<file path="config.mk">
export PLATFORM = ihp-sg13g2
export DESIGN_NAME = alu_seq
export DESIGN_NICKNAME = d
export VERILOG_FILES = /design/src/rtl/alu_seq.sv
export SDC_FILE = /design/constraint.sdc
export NUM_CORES = 1
export LEC_CHECK = 0
export BUFFER_PORTS_ARGS = -buffer_cell sg13g2_buf_2
export CAP_MARGIN = 30
export CORE_MARGIN = 25
export CORE_UTILIZATION = 25
export CTS_CLUSTER_SIZE = 5
export DETAILED_ROUTE_END_ITERATION = 10
export SLEW_MARGIN = 10
export SYNTH_ARGS = -nofsm -noshare
export SYNTH_HDL_FRONTEND = slang
export SYNTH_SLANG_ARGS = --single-unit
</file>
<file path="constraint.sdc">
create_clock -name clk -period 1.55 [get_ports clk]
set_input_delay 0.31 -clock clk [delete_from_list [all_inputs] [get_ports clk]]
set_output_delay 0.31 -clock clk [all_outputs]
set_load 0.005 [all_outputs]
</file>
<file path="src/rtl/alu_seq.sv">
// ---------------------------------------------------------------------------
// alu_seq -- sequencing controller for the 16-bit combinational alu
//
// Owns an 8 x 16-bit register file, accepts one instruction at a time over a
// valid/ready handshake, reads the two source registers into the registered
// alu operand outputs, captures the alu result and writes it back to the
// destination register.  Each instruction walks IDLE -> READ -> EXEC -> WRITE.
// A direct register load is accepted in IDLE and takes priority over an
// instruction offered in the same cycle.
//
// Configuration macro:
//   ALU_SEQ_R0_ZERO_EN  defined   : register 0 is hardwired to 0x0000 (writes
//                                   to index 0 dropped, reads of index 0 = 0)
//                       undefined : register 0 is an ordinary register
//
// Ports:
//   clk                in   clock, all state on the rising edge
//   reset              in   synchronous active-high reset (clears everything)
//   ins_valid          in   instruction offered
//   ins_ready          out  high exactly in IDLE
//   ins_op             in   00 add, 01 sub (rs1-rs2), 10 and, 11 or
//   ins_rd/rs1/rs2     in   destination / source register indices
//   ld_valid           in   direct register load (IDLE only, beats ins_valid)
//   ld_addr, ld_data   in   load target and value
//   alu_op             out  to alu.op  (registered, changes only into EXEC)
//   alu_a, alu_b       out  to alu.i0/i1 (registered, change only into EXEC)
//   alu_o, alu_cout    in   from alu.o / alu.cout
//   done               out  one-cycle pulse while in WRITE
//   res                out  last written result, held until the next WRITE
//   carry              out  add: carry-out, sub: 1 = no borrow
//   dbg_addr           in   combinational register-file read address
//   dbg_data           out  register-file read data
// ---------------------------------------------------------------------------
module alu_seq (
    input  logic        clk,
    input  logic        reset,
    input  logic        ins_valid,
    output logic        ins_ready,
    input  logic [1:0]  ins_op,
    input  logic [2:0]  ins_rd,
    input  logic [2:0]  ins_rs1,
    input  logic [2:0]  ins_rs2,
    input  logic        ld_valid,
    input  logic [2:0]  ld_addr,
    input  logic [15:0] ld_data,
    output logic [1:0]  alu_op,
    output logic [15:0] alu_a,
    output logic [15:0] alu_b,
    input  logic [15:0] alu_o,
    input  logic        alu_cout,
    output logic        done,
    output logic [15:0] res,
    output logic        carry,
    input  logic [2:0]  dbg_addr,
    output logic [15:0] dbg_data
);

    localparam int DATA_W = 16;
    localparam int NREGS  = 8;

`ifdef ALU_SEQ_R0_ZERO_EN
    localparam bit R0_ZERO = 1'b1;
`else
    localparam bit R0_ZERO = 1'b0;
`endif

    typedef enum logic [1:0] {
        S_IDLE  = 2'd0,
        S_READ  = 2'd1,
        S_EXEC  = 2'd2,
        S_WRITE = 2'd3
    } state_t;

    // Register 0 is write-protected only in the hardwired-zero build.
    function automatic logic wr_allowed(input logic [2:0] addr);
        return !(R0_ZERO && (addr == 3'd0));
    endfunction

    // Masks the raw storage value so index 0 reads as zero when hardwired.
    function automatic logic [DATA_W-1:0] rd_mask(input logic [2:0]        addr,
                                                  input logic [DATA_W-1:0] raw);
        return (R0_ZERO && (addr == 3'd0)) ? '0 : raw;
    endfunction

    state_t              state_q, state_d;

    // Latched instruction fields
    logic [1:0]          op_q,  op_d;
    logic [2:0]          rd_q,  rd_d;
    logic [2:0]          rs1_q, rs1_d;
    logic [2:0]          rs2_q, rs2_d;

    // Operand registers; these are the alu drive registers themselves, so
    // they only change on the READ->EXEC edge and hold everywhere else.
    logic [DATA_W-1:0]   alu_a_q,  alu_a_d;
    logic [DATA_W-1:0]   alu_b_q,  alu_b_d;
    logic [1:0]          alu_op_q, alu_op_d;

    // Result captured at the end of EXEC
    logic [DATA_W-1:0]   result_q, result_d;
    logic                cout_q,   cout_d;

    // Architectural outputs updated in WRITE
    logic [DATA_W-1:0]   res_q,   res_d;
    logic                carry_q, carry_d;

    // Register file and its single write port
    logic [DATA_W-1:0]   rf_q [NREGS];
    logic                rf_we;
    logic [2:0]          rf_waddr;
    logic [DATA_W-1:0]   rf_wdata;

    logic [DATA_W-1:0]   rs1_val;
    logic [DATA_W-1:0]   rs2_val;

    assign rs1_val  = rd_mask(rs1_q,    rf_q[rs1_q]);
    assign rs2_val  = rd_mask(rs2_q,    rf_q[rs2_q]);
    assign dbg_data = rd_mask(dbg_addr, rf_q[dbg_addr]);

    assign ins_ready = (state_q == S_IDLE);
    assign done      = (state_q == S_WRITE);
    assign alu_a     = alu_a_q;
    assign alu_b     = alu_b_q;
    assign alu_op    = alu_op_q;
    assign res       = res_q;
    assign carry     = carry_q;

    // Next-state and datapath control
    always_comb begin
        state_d  = state_q;
        op_d     = op_q;
        rd_d     = rd_q;
        rs1_d    = rs1_q;
        rs2_d    = rs2_q;
        alu_a_d  = alu_a_q;
        alu_b_d  = alu_b_q;
        alu_op_d = alu_op_q;
        result_d = result_q;
        cout_d   = cout_q;
        res_d    = res_q;
        carry_d  = carry_q;
        rf_we    = 1'b0;
        rf_waddr = ld_addr;
        rf_wdata = ld_data;

        case (state_q)
            S_IDLE: begin
                // A load wins over an instruction offered in the same cycle;
                // the instruction is simply not accepted and must be held.
                if (ld_valid) begin
                    rf_we = wr_allowed(ld_addr);
                end else if (ins_valid) begin
                    op_d    = ins_op;
                    rd_d    = ins_rd;
                    rs1_d   = ins_rs1;
                    rs2_d   = ins_rs2;
                    state_d = S_READ;
                end
            end

            S_READ: begin
                // Sources are read here, before WRITE, so rd aliasing a
                // source always sees the old value.
                alu_a_d  = rs1_val;
                alu_b_d  = rs2_val;
                alu_op_d = op_q;
                state_d  = S_EXEC;
            end

            S_EXEC: begin
                result_d = alu_o;
                cout_d   = alu_cout;
                state_d  = S_WRITE;
            end

            S_WRITE: begin
                rf_we    = wr_allowed(rd_q);
                rf_waddr = rd_q;
                rf_wdata = result_q;
                res_d    = result_q;
                // Logic ops leave the carry flag untouched.
                if (!op_q[1]) begin
                    carry_d = cout_q;
                end
                state_d  = S_IDLE;
            end

            default: begin
                state_d = S_IDLE;
            end
        endcase
    end

    // State and instruction registers
    always_ff @(posedge clk) begin
        if (reset) begin
            state_q <= S_IDLE;
            op_q    <= 2'b00;
            rd_q    <= 3'd0;
            rs1_q   <= 3'd0;
            rs2_q   <= 3'd0;
        end else begin
            state_q <= state_d;
            op_q    <= op_d;
            rd_q    <= rd_d;
            rs1_q   <= rs1_d;
            rs2_q   <= rs2_d;
        end
    end

    // Operand, result and flag registers
    always_ff @(posedge clk) begin
        if (reset) begin
            alu_a_q  <= '0;
            alu_b_q  <= '0;
            alu_op_q <= 2'b00;
            result_q <= '0;
            cout_q   <= 1'b0;
            res_q    <= '0;
            carry_q  <= 1'b0;
        end else begin
            alu_a_q  <= alu_a_d;
            alu_b_q  <= alu_b_d;
            alu_op_q <= alu_op_d;
            result_q <= result_d;
            cout_q   <= cout_d;
            res_q    <= res_d;
            carry_q  <= carry_d;
        end
    end

    // Register file
    always_ff @(posedge clk) begin
        if (reset) begin
            for (int i = 0; i < NREGS; i++) begin
                rf_q[i] <= '0;
            end
        end else if (rf_we) begin
            rf_q[rf_waddr] <= rf_wdata;
        end
    end

endmodule

</file>
======== After elaboration in Yosys (flattened, before gate mapping) ========
Memory sizes are Yosys's and may differ from the RTL's. A register that Yosys moved wholly into a read port is not among the register bits.
Index checks and enable logic that the tools add are counted.
Widths: inputs -> output; s select.
word-level totals
  register bits after elaboration ......... 49
  bits in latches ......................... 0
  memory bits (writable) .................. 128
  ROM bits ................................ 0
  input bits .............................. 54
  output and inout bits ................... 69
  logic and storage cells ................. 38
  memories kept ........................... 1
operators by class
  $add $sub $neg .......................... 0
  multiply operators ...................... 0
  div/mod/pow operators ................... 0
  order comparisons ....................... 0
  equal/unequal tests ..................... 5
  shift-type cells ........................ 0
  mux-type cells .......................... 15
  bitwise operators ....................... 2
  reductions and logical operators ........ 5
memories
  memory  words  width  rd ports  clocked after Yosys merged registers in  write ports  line  text
  rf_q    8      16     3         2                                        8            108   logic [DATA_W-1:0] rf_q [NREGS];
operator list
  kind                count
  $mux 16             2
  $reduce_or 16->1    1
  $pmux 2 s4          1
  $mux 1              7
  $mux 3              2
  $eq 2x2->1 const B  2
  $mux 2              2
  $ne 2x2->1 const B  2
  $reduce_and 2->1    2
  $reduce_and 3->1    1
  $eq 2x1->1 const B  1
  $logic_not 2->1     1
  $not 1->1           2
  $pmux 1 s2          1

======== Logic depth before layout (Yosys ltp) ========
Gate-level depths: netlist of the first run.
  depth after elaboration ................. 7
  depth in mapped cells ................... 9
  depth with buffers taken out ............ 5

======== Least setup slack after synthesis of the first run ========
No wires, ideal clock.
  path type ............................... input port to output port
  from .................................... input dbg_addr[2]
  to ...................................... output dbg_data[0]
  arrival ................................. 1.068 ns
  data required time ...................... 1.240 ns
  setup slack ............................. 0.172 ns
  stages .................................. 4
  cells stage by stage .................... buf_1 > buf_2 > mux4_1 > mux2_1
between the ends
  longest elaborated chain between the ends .. 1
RTL lines
  item          line  text
  from (decl)   54    input logic [2:0] dbg_addr,
  $mem_v2 8x16  -
  to (decl)     55    output logic [15:0] dbg_data
No other way between the ends.

======== Worst setup path after layout of the first run ========
  from .................................... input dbg_addr[2]
  to ...................................... output dbg_data[10]
The elaborated chain is that of the path after synthesis.

==> results.ini, run 1 <==
[outcome]
status=finished clean

[routing]
first_pass_iters=5
drt-initial-drc-count=440
post_drt_via_cell_ratio=5.84
wl_per_cell_um=32.7
wl_metal2_um=26000
wl_metal4_um=943
dr_wl_metal3_um=27100
vias=9657
wirelength_um=54000
route.detailed.drc=0
antenna_left=0
maxUsedRoutingLayer=Metal4

[synth]
avgSynthCellArea_um2=18.6
synth_top_area_cell=dfrbpq_1
yosys_warnings=1
syn_inst=1205
synth.area.top_cells=dfrbpq_1 46%, mux2_1 12%, mux4_1 11%, o21ai_1 7.2%, nand2b_1 5.4%
synth.distinct_cells=25
ys.flop_type=dfrbpq_1
seq_area_frac_synth_pct=45.8
synth_top_area_share_pct=45.8
ys_seq_elements=209
syn_area_um2=22400

[pwr]
power.leakage_nw=3910
power_density_nw_per_um2=576
peakVddDrop_mv=13.3

[floorplan]
start_util_pct=25.4
io_pins=123
nWellTaps=0
die_x_um=349
dieArea_um2=122000
num_rows=78
coreArea_um2=88000
die_h_um=349

[cells_and_area]
drive_gt1_share_pct=15.4
diodes=0
area_growth_pct=26.4
fin_nets=1703

[clock_network]
cts-root-buf=buf_16
clk_latency_ns=0.27
cts_tree=done
post-cts-setup-buffers=0
cts_sinks=209
htreeDepth=3
clk_pin_slew_worst_paths_ns=0.02
ctsResizeCount=0
cts_hold_buf=0
cts_buffers=51
clock_path_buffers=3

[grt]
track_usage_pct=5.78
grt_overflow_total=0
grt_pass1_vias=10300
grt_max_degree=9
grt_pass1_wl_um=79700
antenna_found_initial=0

[setup_path]
crit_path_max_fanout=8
cp_num_buf_inv=4
critPathMaxStageDelay_ns=0.23
crit_required_ns=1.24
cp_cell_sequence=buf_2 > buf_8 > buf_8 > mux4_1 > mux2_1 > buf_2
arrival_ns=1.16
critPathSlowestCell=mux4_1
critPathLaunch=dbg_addr[2]
cpLargestDelayFamily=buffers and inverters
criticalPathCategory=input pin to primary output
worstSetupEndpointType=primary output
rr_startpoint=state_q[0]
startpoint_type=input pin

[sta]
max_slew_margin_pct=78.2
rsz0062_at_grt=no
finalSetupViolCount=0
period_share_pct=94.7
min_period_ns=1.47
slew_violations=0
tns_ns=0
hold_violations=0
finalClockSkew_ns=0.00686
drv_fanout=0
worstMarginPinSlew_ns=0.546
timing.fmax_ghz=0.682
holdWs_ns=0.210

[placement]
numPortBuffers=122
dp_hpwl_um=43000
gp_congestion=0.517

[flow_run]
cap_violations=0

[min_path]
hold_path.class=input pin to flop
worst_hold_startpoint=ins_rs1[2]

[kinds of logic (layout without fill, tap and decap cells)]
family	Yosys count	after routing	share of synthesized area, %
AND/OR/NAND/NOR	381	381	14.8
AO/OA/AOI/OAI	259	259	10.5
multiplexers	212	212	22.9
flip-flops	209	209	45.8
buffers and inverters	143	384	5.95
other	1	209	0.0325
[cells in the mapped netlist (8+ instances only)]
library cell and instances:
a21oi_1 80, buf_1 77, buf_2 30, buf_4 8, buf_8 8, dfrbpq_1 209
inv_1 17, mux2_1 148, mux4_1 64, nand2_1 95, nand2b_1 134, nor2b_1 134
o21ai_1 177
[sequential cells by signal, indices dropped and copies added, names as in the netlist]
| name | count |
|---|---|
| op_q | 2 |
| alu_b | 16 |
| result_q | 16 |
| res | 16 |
| rf_q | 128 |
| carry | 1 |
| rs2_q | 3 |
| rd_q | 3 |
| cout_q | 1 |
| alu_op | 2 |
| state_q | 2 |
| alu_a | 16 |
| rs1_q | 3 |
[cells in the final DEF, fill, tap and decap left out, drive strengths merged]
master and count:
or2 2, nor3 5, nor2 3, and2 2
dfrbpq 209, inv 19, or3 4, tiehi 209
nand2 96, buf 365, o21ai 177, mux4 64
a22oi 2, mux2 148, nor2b 134, nand3b 1
a21oi 80, nand2b 134
[per-stage QoR]
| stage | instances | util (%) | cell area [um2] | total power [mW] | setup slack [ns] |
|---|---|---|---|---|---|
| floorplan | 1413 | - | 23900 | 8.49 | 0.172 |
| global placement | 1594 | 29.2 | 25700 | 8.87 | 0.0779 |
| detailed placement | 1596 | 29.2 | 25700 | 8.91 | 0.0641 |
| CTS | 1654 | 32.1 | 28300 | 16.4 | 0.0634 |
| global route | 1654 | 32.1 | 28300 | 16.8 | 0.0179 |
| finish | 1654 | 32.1 | 28300 | 16.3 | 0.0828 |
[layout make-up]
class,count,area [um2]
Fill cell,5673,59800
Multi-Input combinational cell,852,10800
Sequential cell,209,10200
Timing Repair Buffer,308,3040
Clock buffer,57,2590
Tie cell,209,1520
Inverter,18,103
Clock inverter,1,5.44
[layer usage]
metal	vias to the layer above	track usage [%]
Metal1	5094	-
Metal2	4403	12.7
Metal3	160	10.5
Metal4	0	0.114
Metal5	-	0
[power by group]
group          switching, mW  internal (mW)
clock                   2.10           5.33
combinational          0.577          0.618
sequential             0.115           7.55
total                   2.79           13.5
[worst reg2reg max path, stage by stage (launching register included)]
cell and delay (ns):
dfrbpq_1 0.25, nand2_2 0.18, inv_4 0.09, buf_2 0.15, buf_1 0.14, o21ai_1 0.07, buf_1 0.23, mux2_1 0.19
[worst paths after layout]
kind / endpoint / slack, ns / cells after the start
setup / recovery: dbg_data[10] / 0.08 / 6
hold / removal: rs1_q[2] / 0.21 / 3
setup reg to reg: rf_q[6][1] / 0.14 / 7
hold reg to reg: res[7] / 0.30 / 2
(Power assumes the default switching activity.)
==> run 2, diff against run 1 <==
--- a/config.mk
+++ b/config.mk
@@ -11,6 +11,7 @@
 export CORE_UTILIZATION = 25
 export CTS_CLUSTER_SIZE = 5
 export DETAILED_ROUTE_END_ITERATION = 10
+export PLACE_DENSITY = 0.42
 export SLEW_MARGIN = 10
 export SYNTH_ARGS = -nofsm -noshare
 export SYNTH_HDL_FRONTEND = slang
==> run 2 against run 1 <==
  * Count of clock-buffer cells in the layout unchanged
  * Combinational power about the same
  * Via count decreased by 1.5%
  * First-iteration DRC count increased by 9.1%
  * Core utilization decreased by 0.084 points
  * Sequential cell count unchanged
  * Worst hold slack got worse by 0.0017 ns
  * Setup slack improved by 0.024 ns
  * Critical path type unchanged
  * Largest cell class unchanged
==> results.ini, run 2 (synthesized netlist as in run 1, its figures left out) <==
[outcome]
status=finished clean

[pwr]
pwr-share-seq_pct=46.9
power_density_nw_per_um2=579
p_comb_share_pct=7.3
clock_power_share_pct=45.8
p_sw_share_pct=17.3
peakVddDrop_mv=13.2
power.total_mw=16.3
switchingPower_mw=2.83
power.leakage_nw=3890
power.internal_mw=13.5

[sta]
finalClockSkew_ns=0.00737
drv_fanout=0
period_share_pct=93.1
min_period_ns=1.44
max_slew_margin_pct=73.9
hold_violations=0
slew_violations=0
finalSetupViolCount=0
rsz0062_at_grt=no
timing.fmax_ghz=0.693
tns_ns=0
worstMarginPinSlew_ns=0.655

[flow_run]
cap_violations=0

[grt]
grt_overflow_total=0
grt_max_degree=9
grt_pass1_wl_um=78700
track_usage_pct=5.80
grt_pass1_vias=10300
antenna_found_initial=0

[clock_network]
post-cts-setup-buffers=0
cts_hold_buf=0
cts_sinks=209
cts_tree=done
cts-root-buf=buf_16
htreeDepth=3
clk_latency_ns=0.28
cts_buffers=51
ctsResizeCount=0
clk_pin_slew_worst_paths_ns=0.02
clock_path_buffers=3

[placement]
numPortBuffers=122
gp_congestion=0.508
place_area_um2=25600
dp_hpwl_um=42800

[cells_and_area]
area_growth_pct=26.1
fin_nets=1694
largest-register=rf_q
post-route-cell-area_um2=28200
largest_reg_flops=128
fillers=5788
diodes=0
drive_gt1_share_pct=15.4
layout_common_cells=209 x dfrbpq_1, 209 x tiehi, 177 x o21ai_1

[floorplan]
die_h_um=349
die_x_um=349
coreArea_um2=88000
nWellTaps=0
io_pins=123
dieArea_um2=122000
start_util_pct=25.4
num_rows=78

[routing]
wl_per_cell_um=32.8
antenna_left=0
drt-initial-drc-count=480
route.detailed.drc=0
vias=9508
wirelength_um=54000
post_drt_via_cell_ratio=5.78
first_pass_iters=5

[setup_path]
criticalPathCategory=input pin to primary output
arrival_ns=1.13
crit_required_ns=1.24
startpoint_type=input pin
worstSetupEndpointType=primary output
crit_path_max_fanout=7

[min_path]
hold_path.class=input pin to flop

run 2: changes by cell type in the layout (fill, tap and decap cells not counted), sizes merged:
cell	change
buf	-9
run 2: cell type report:
type / count / area [um2] / area share, %
clock inverters: 1 / 5.44 / 0.0193
clock buffers: 57 / 2590 / 9.17
flip-flops and latches: 209 / 10200 / 36.3
repair buffers: 299 / 2960 / 10.5
inverters: 18 / 103 / 0.367
tie cells: 209 / 1520 / 5.38
multi-input cells: 852 / 10800 / 38.2
run 2: worst max-delay path: stages:
cell and delay [ns]:
buf_2 0.12, buf_2 0.22, mux4_1 0.27, mux2_1 0.13, buf_2 0.08
run 2: final timing paths:
kind	from	end	slack (ns)	cells after the start
min reg2reg	op_q[0]	alu_op[0]	0.29	2
max reg2reg	state_q[1]	rf_q[5][3]	0.14	7
max	dbg_addr[2]	dbg_data[3]	0.11	5
min	alu_o[14]	result_q[14]	0.21	3
run 2: through the flow:
step	setup slack (ns)	hold slack (ns)	utilization (%)	cells
global placement	0.0701	0.279	29.0	1584
CTS	0.0899	0.150	32.0	1643
floorplan	0.172	0.271	-	1413
detailed placement	0.0544	0.284	29.0	1585
global route	0.00582	0.144	32.0	1645
finish	0.107	0.208	32.0	1645
run 2: metal layers:
layer	global-route usage, %	vias to the layer above	wire length, um
Metal1	-	5075	-
Metal2	11.9	4310	24600
Metal3	11.3	123	28700
Metal4	0	0	761
Metal5	0	-	0
run 2: power by group through the flow:
stage	registers, mW	clock network [mW]	logic [mW]
finish	7.66	7.48	1.19
global route	7.67	7.82	1.32
CTS	7.66	7.56	1.20
global placement	7.71	0	1.19
floorplan	7.65	0	0.833
detailed placement	7.71	0	1.20
==> run 3, diff against run 2 <==
--- a/config.mk
+++ b/config.mk
@@ -9,6 +9,7 @@
 export CAP_MARGIN = 30
 export CORE_MARGIN = 25
 export CORE_UTILIZATION = 25
+export CTS_BUF_LIST = sg13g2_buf_8
 export CTS_CLUSTER_SIZE = 5
 export DETAILED_ROUTE_END_ITERATION = 10
 export PLACE_DENSITY = 0.42
==> run 3 against run 2 <==
  * Clock power decreased by 41%
  * Final area decreased by 4.4%
  * Global-route usage about the same
  * Count of clock-buffer cells in the layout unchanged
  * Largest power group unchanged
  * Via count decreased by 0.31%
  * Routed wire length decreased by 0.11%
  * Cell count unchanged
  * Critical endpoint unchanged
  * Clock skew increased by 0.0021 ns
  * Sequential cell count unchanged
==> results.ini, run 3 (synthesized netlist as in run 1, its figures left out) <==
[floorplan]
coreArea_um2=88000
start_util_pct=25.4
die_h_um=349
dieArea_um2=122000
num_rows=78
nWellTaps=0
die_x_um=349
io_pins=123

[sta]
period_share_pct=93.0
worstMarginPinSlew_ns=0.668
finalSetupViolCount=0
min_period_ns=1.44
finalClockSkew_ns=0.00945
rsz0062_at_grt=no
slew_violations=0
tns_ns=0
timing.fmax_ghz=0.694
drv_fanout=0
layout_setup_ws_ns=0.109
hold_violations=0
max_slew_margin_pct=73.3

[grt]
grt_pass1_wl_um=78500
grt_pass1_vias=10200
grt_overflow_total=0
track_usage_pct=5.77
grt_max_degree=9
antenna_found_initial=0

[setup_path]
worstSetupEndpointType=primary output
crit_required_ns=1.24
rr_startpoint=rs1_q[2]
cp_cell_sequence=buf_2 > buf_2 > mux4_1 > mux2_1 > buf_2
startpoint_type=input pin
reg2reg_depth=7
critPathSlowestCell=mux4_1
cp_num_buf_inv=3
crit_top_cell=buf_2
critPathMaxStageDelay_ns=0.27
crit_path_max_fanout=7
ff2ff_setup_slack_ns=0.16
rr_endpoint=alu_a[6]
cpLargestDelayFamily=buffers and inverters
arrival_ns=1.13
criticalPathCategory=input pin to primary output

[clock_network]
cts-root-buf=buf_8
cts_buffers=51
clk_latency_ns=0.30
clock_path_buffers=3
clk_pin_slew_worst_paths_ns=0.03
cts_sinks=209
cts_tree=done
post-cts-setup-buffers=0
htreeDepth=3
ctsResizeCount=0
cts_hold_buf=0

[cells_and_area]
area_growth_pct=20.5
fin_nets=1694
drive_gt1_share_pct=15.4
largest-register=rf_q
largest_reg_flops=128
layout_common_cells=209 x dfrbpq_1, 209 x tiehi, 177 x o21ai_1
diodes=0
utilization_pct=30.6
fillers=5898

[min_path]
holdPathEnd=result_q[2]
worst_hold_startpoint=alu_o[2]
holdPathStages=3
hold_path.class=input pin to flop

[pwr]
power_density_nw_per_um2=491
power.leakage_nw=3930
power.total_mw=13.2
peakVddDrop_mv=7.25

[flow_run]
cap_violations=0

[placement]
gp_congestion=0.508
numPortBuffers=122
dp_hpwl_um=42800
dp_slack_ns=0.0544

[routing]
wl_per_cell_um=32.8
wirelength_um=53900
route.detailed.drc=0
first_pass_iters=4
post_drt_via_cell_ratio=5.76
antenna_left=0
drt-initial-drc-count=414
vias=9479

[outcome]
status=finished clean

## run 3: cell count changes in the layout (fill, tap and decap cells not counted)
| cell | delta |
|---|---|
| buf_4 | +1 |
| buf_8 | +56 |
| buf_16 | -57 |
## run 3: worst register-to-register path, stage by stage, from the launching register on
cell and delay, ns:
dfrbpq_1 0.42, buf_4 0.23, buf_2 0.09, buf_1 0.15, nand2b_1 0.09, o21ai_1 0.05
mux4_1 0.19, a21oi_1 0.06
## run 3: per-layer routing
metal,track usage (%),wire length (um),share of wire (%)
Metal2,11.9,24300,45
Metal3,11.2,28600,53
Metal4,0,1000,1.9
Metal5,0,12,0.022
## run 3: layout make-up
class	count	area, um2	share of cell area (%)
Inverter	18	103	0.384
Clock buffer	57	1340	4.99
Clock inverter	1	5.44	0.0202
Tie cell	209	1520	5.63
Timing Repair Buffer	299	2950	11.0
Multi-Input combinational cell	852	10800	40.0
Sequential cell	209	10200	38.0
## run 3: worst max-delay path by stage
stage,startpoint,endpoint,depth (start not counted)
6_report,dbg_addr[2],dbg_data[3],5
3_3_place_gp,ld_valid,rf_q[0][5],6
2_1_floorplan,dbg_addr[2],dbg_data[0],4
3_5_place_dp,ld_valid,rf_q[0][5],6
5_1_grt,state_q[1],rf_q[3][10],5
4_1_cts,state_q[1],done,5
## run 3: metrics by stage
stage | area (um2) | hold WS (ns) | cells
2_1_floorplan | 23900 | 0.271 | 1413
3_3_place_gp | 25500 | 0.279 | 1584
3_5_place_dp | 25600 | 0.284 | 1585
4_1_cts | 26900 | 0.136 | 1643
5_1_grt | 26900 | 0.118 | 1645
6_report | 26900 | 0.180 | 1645
## run 3: report_power, final
part	switching, mW	internal [mW]
Sequential	0.111	7.53
Combinational	0.569	0.618
Clock	1.69	2.69
Total	2.37	10.8
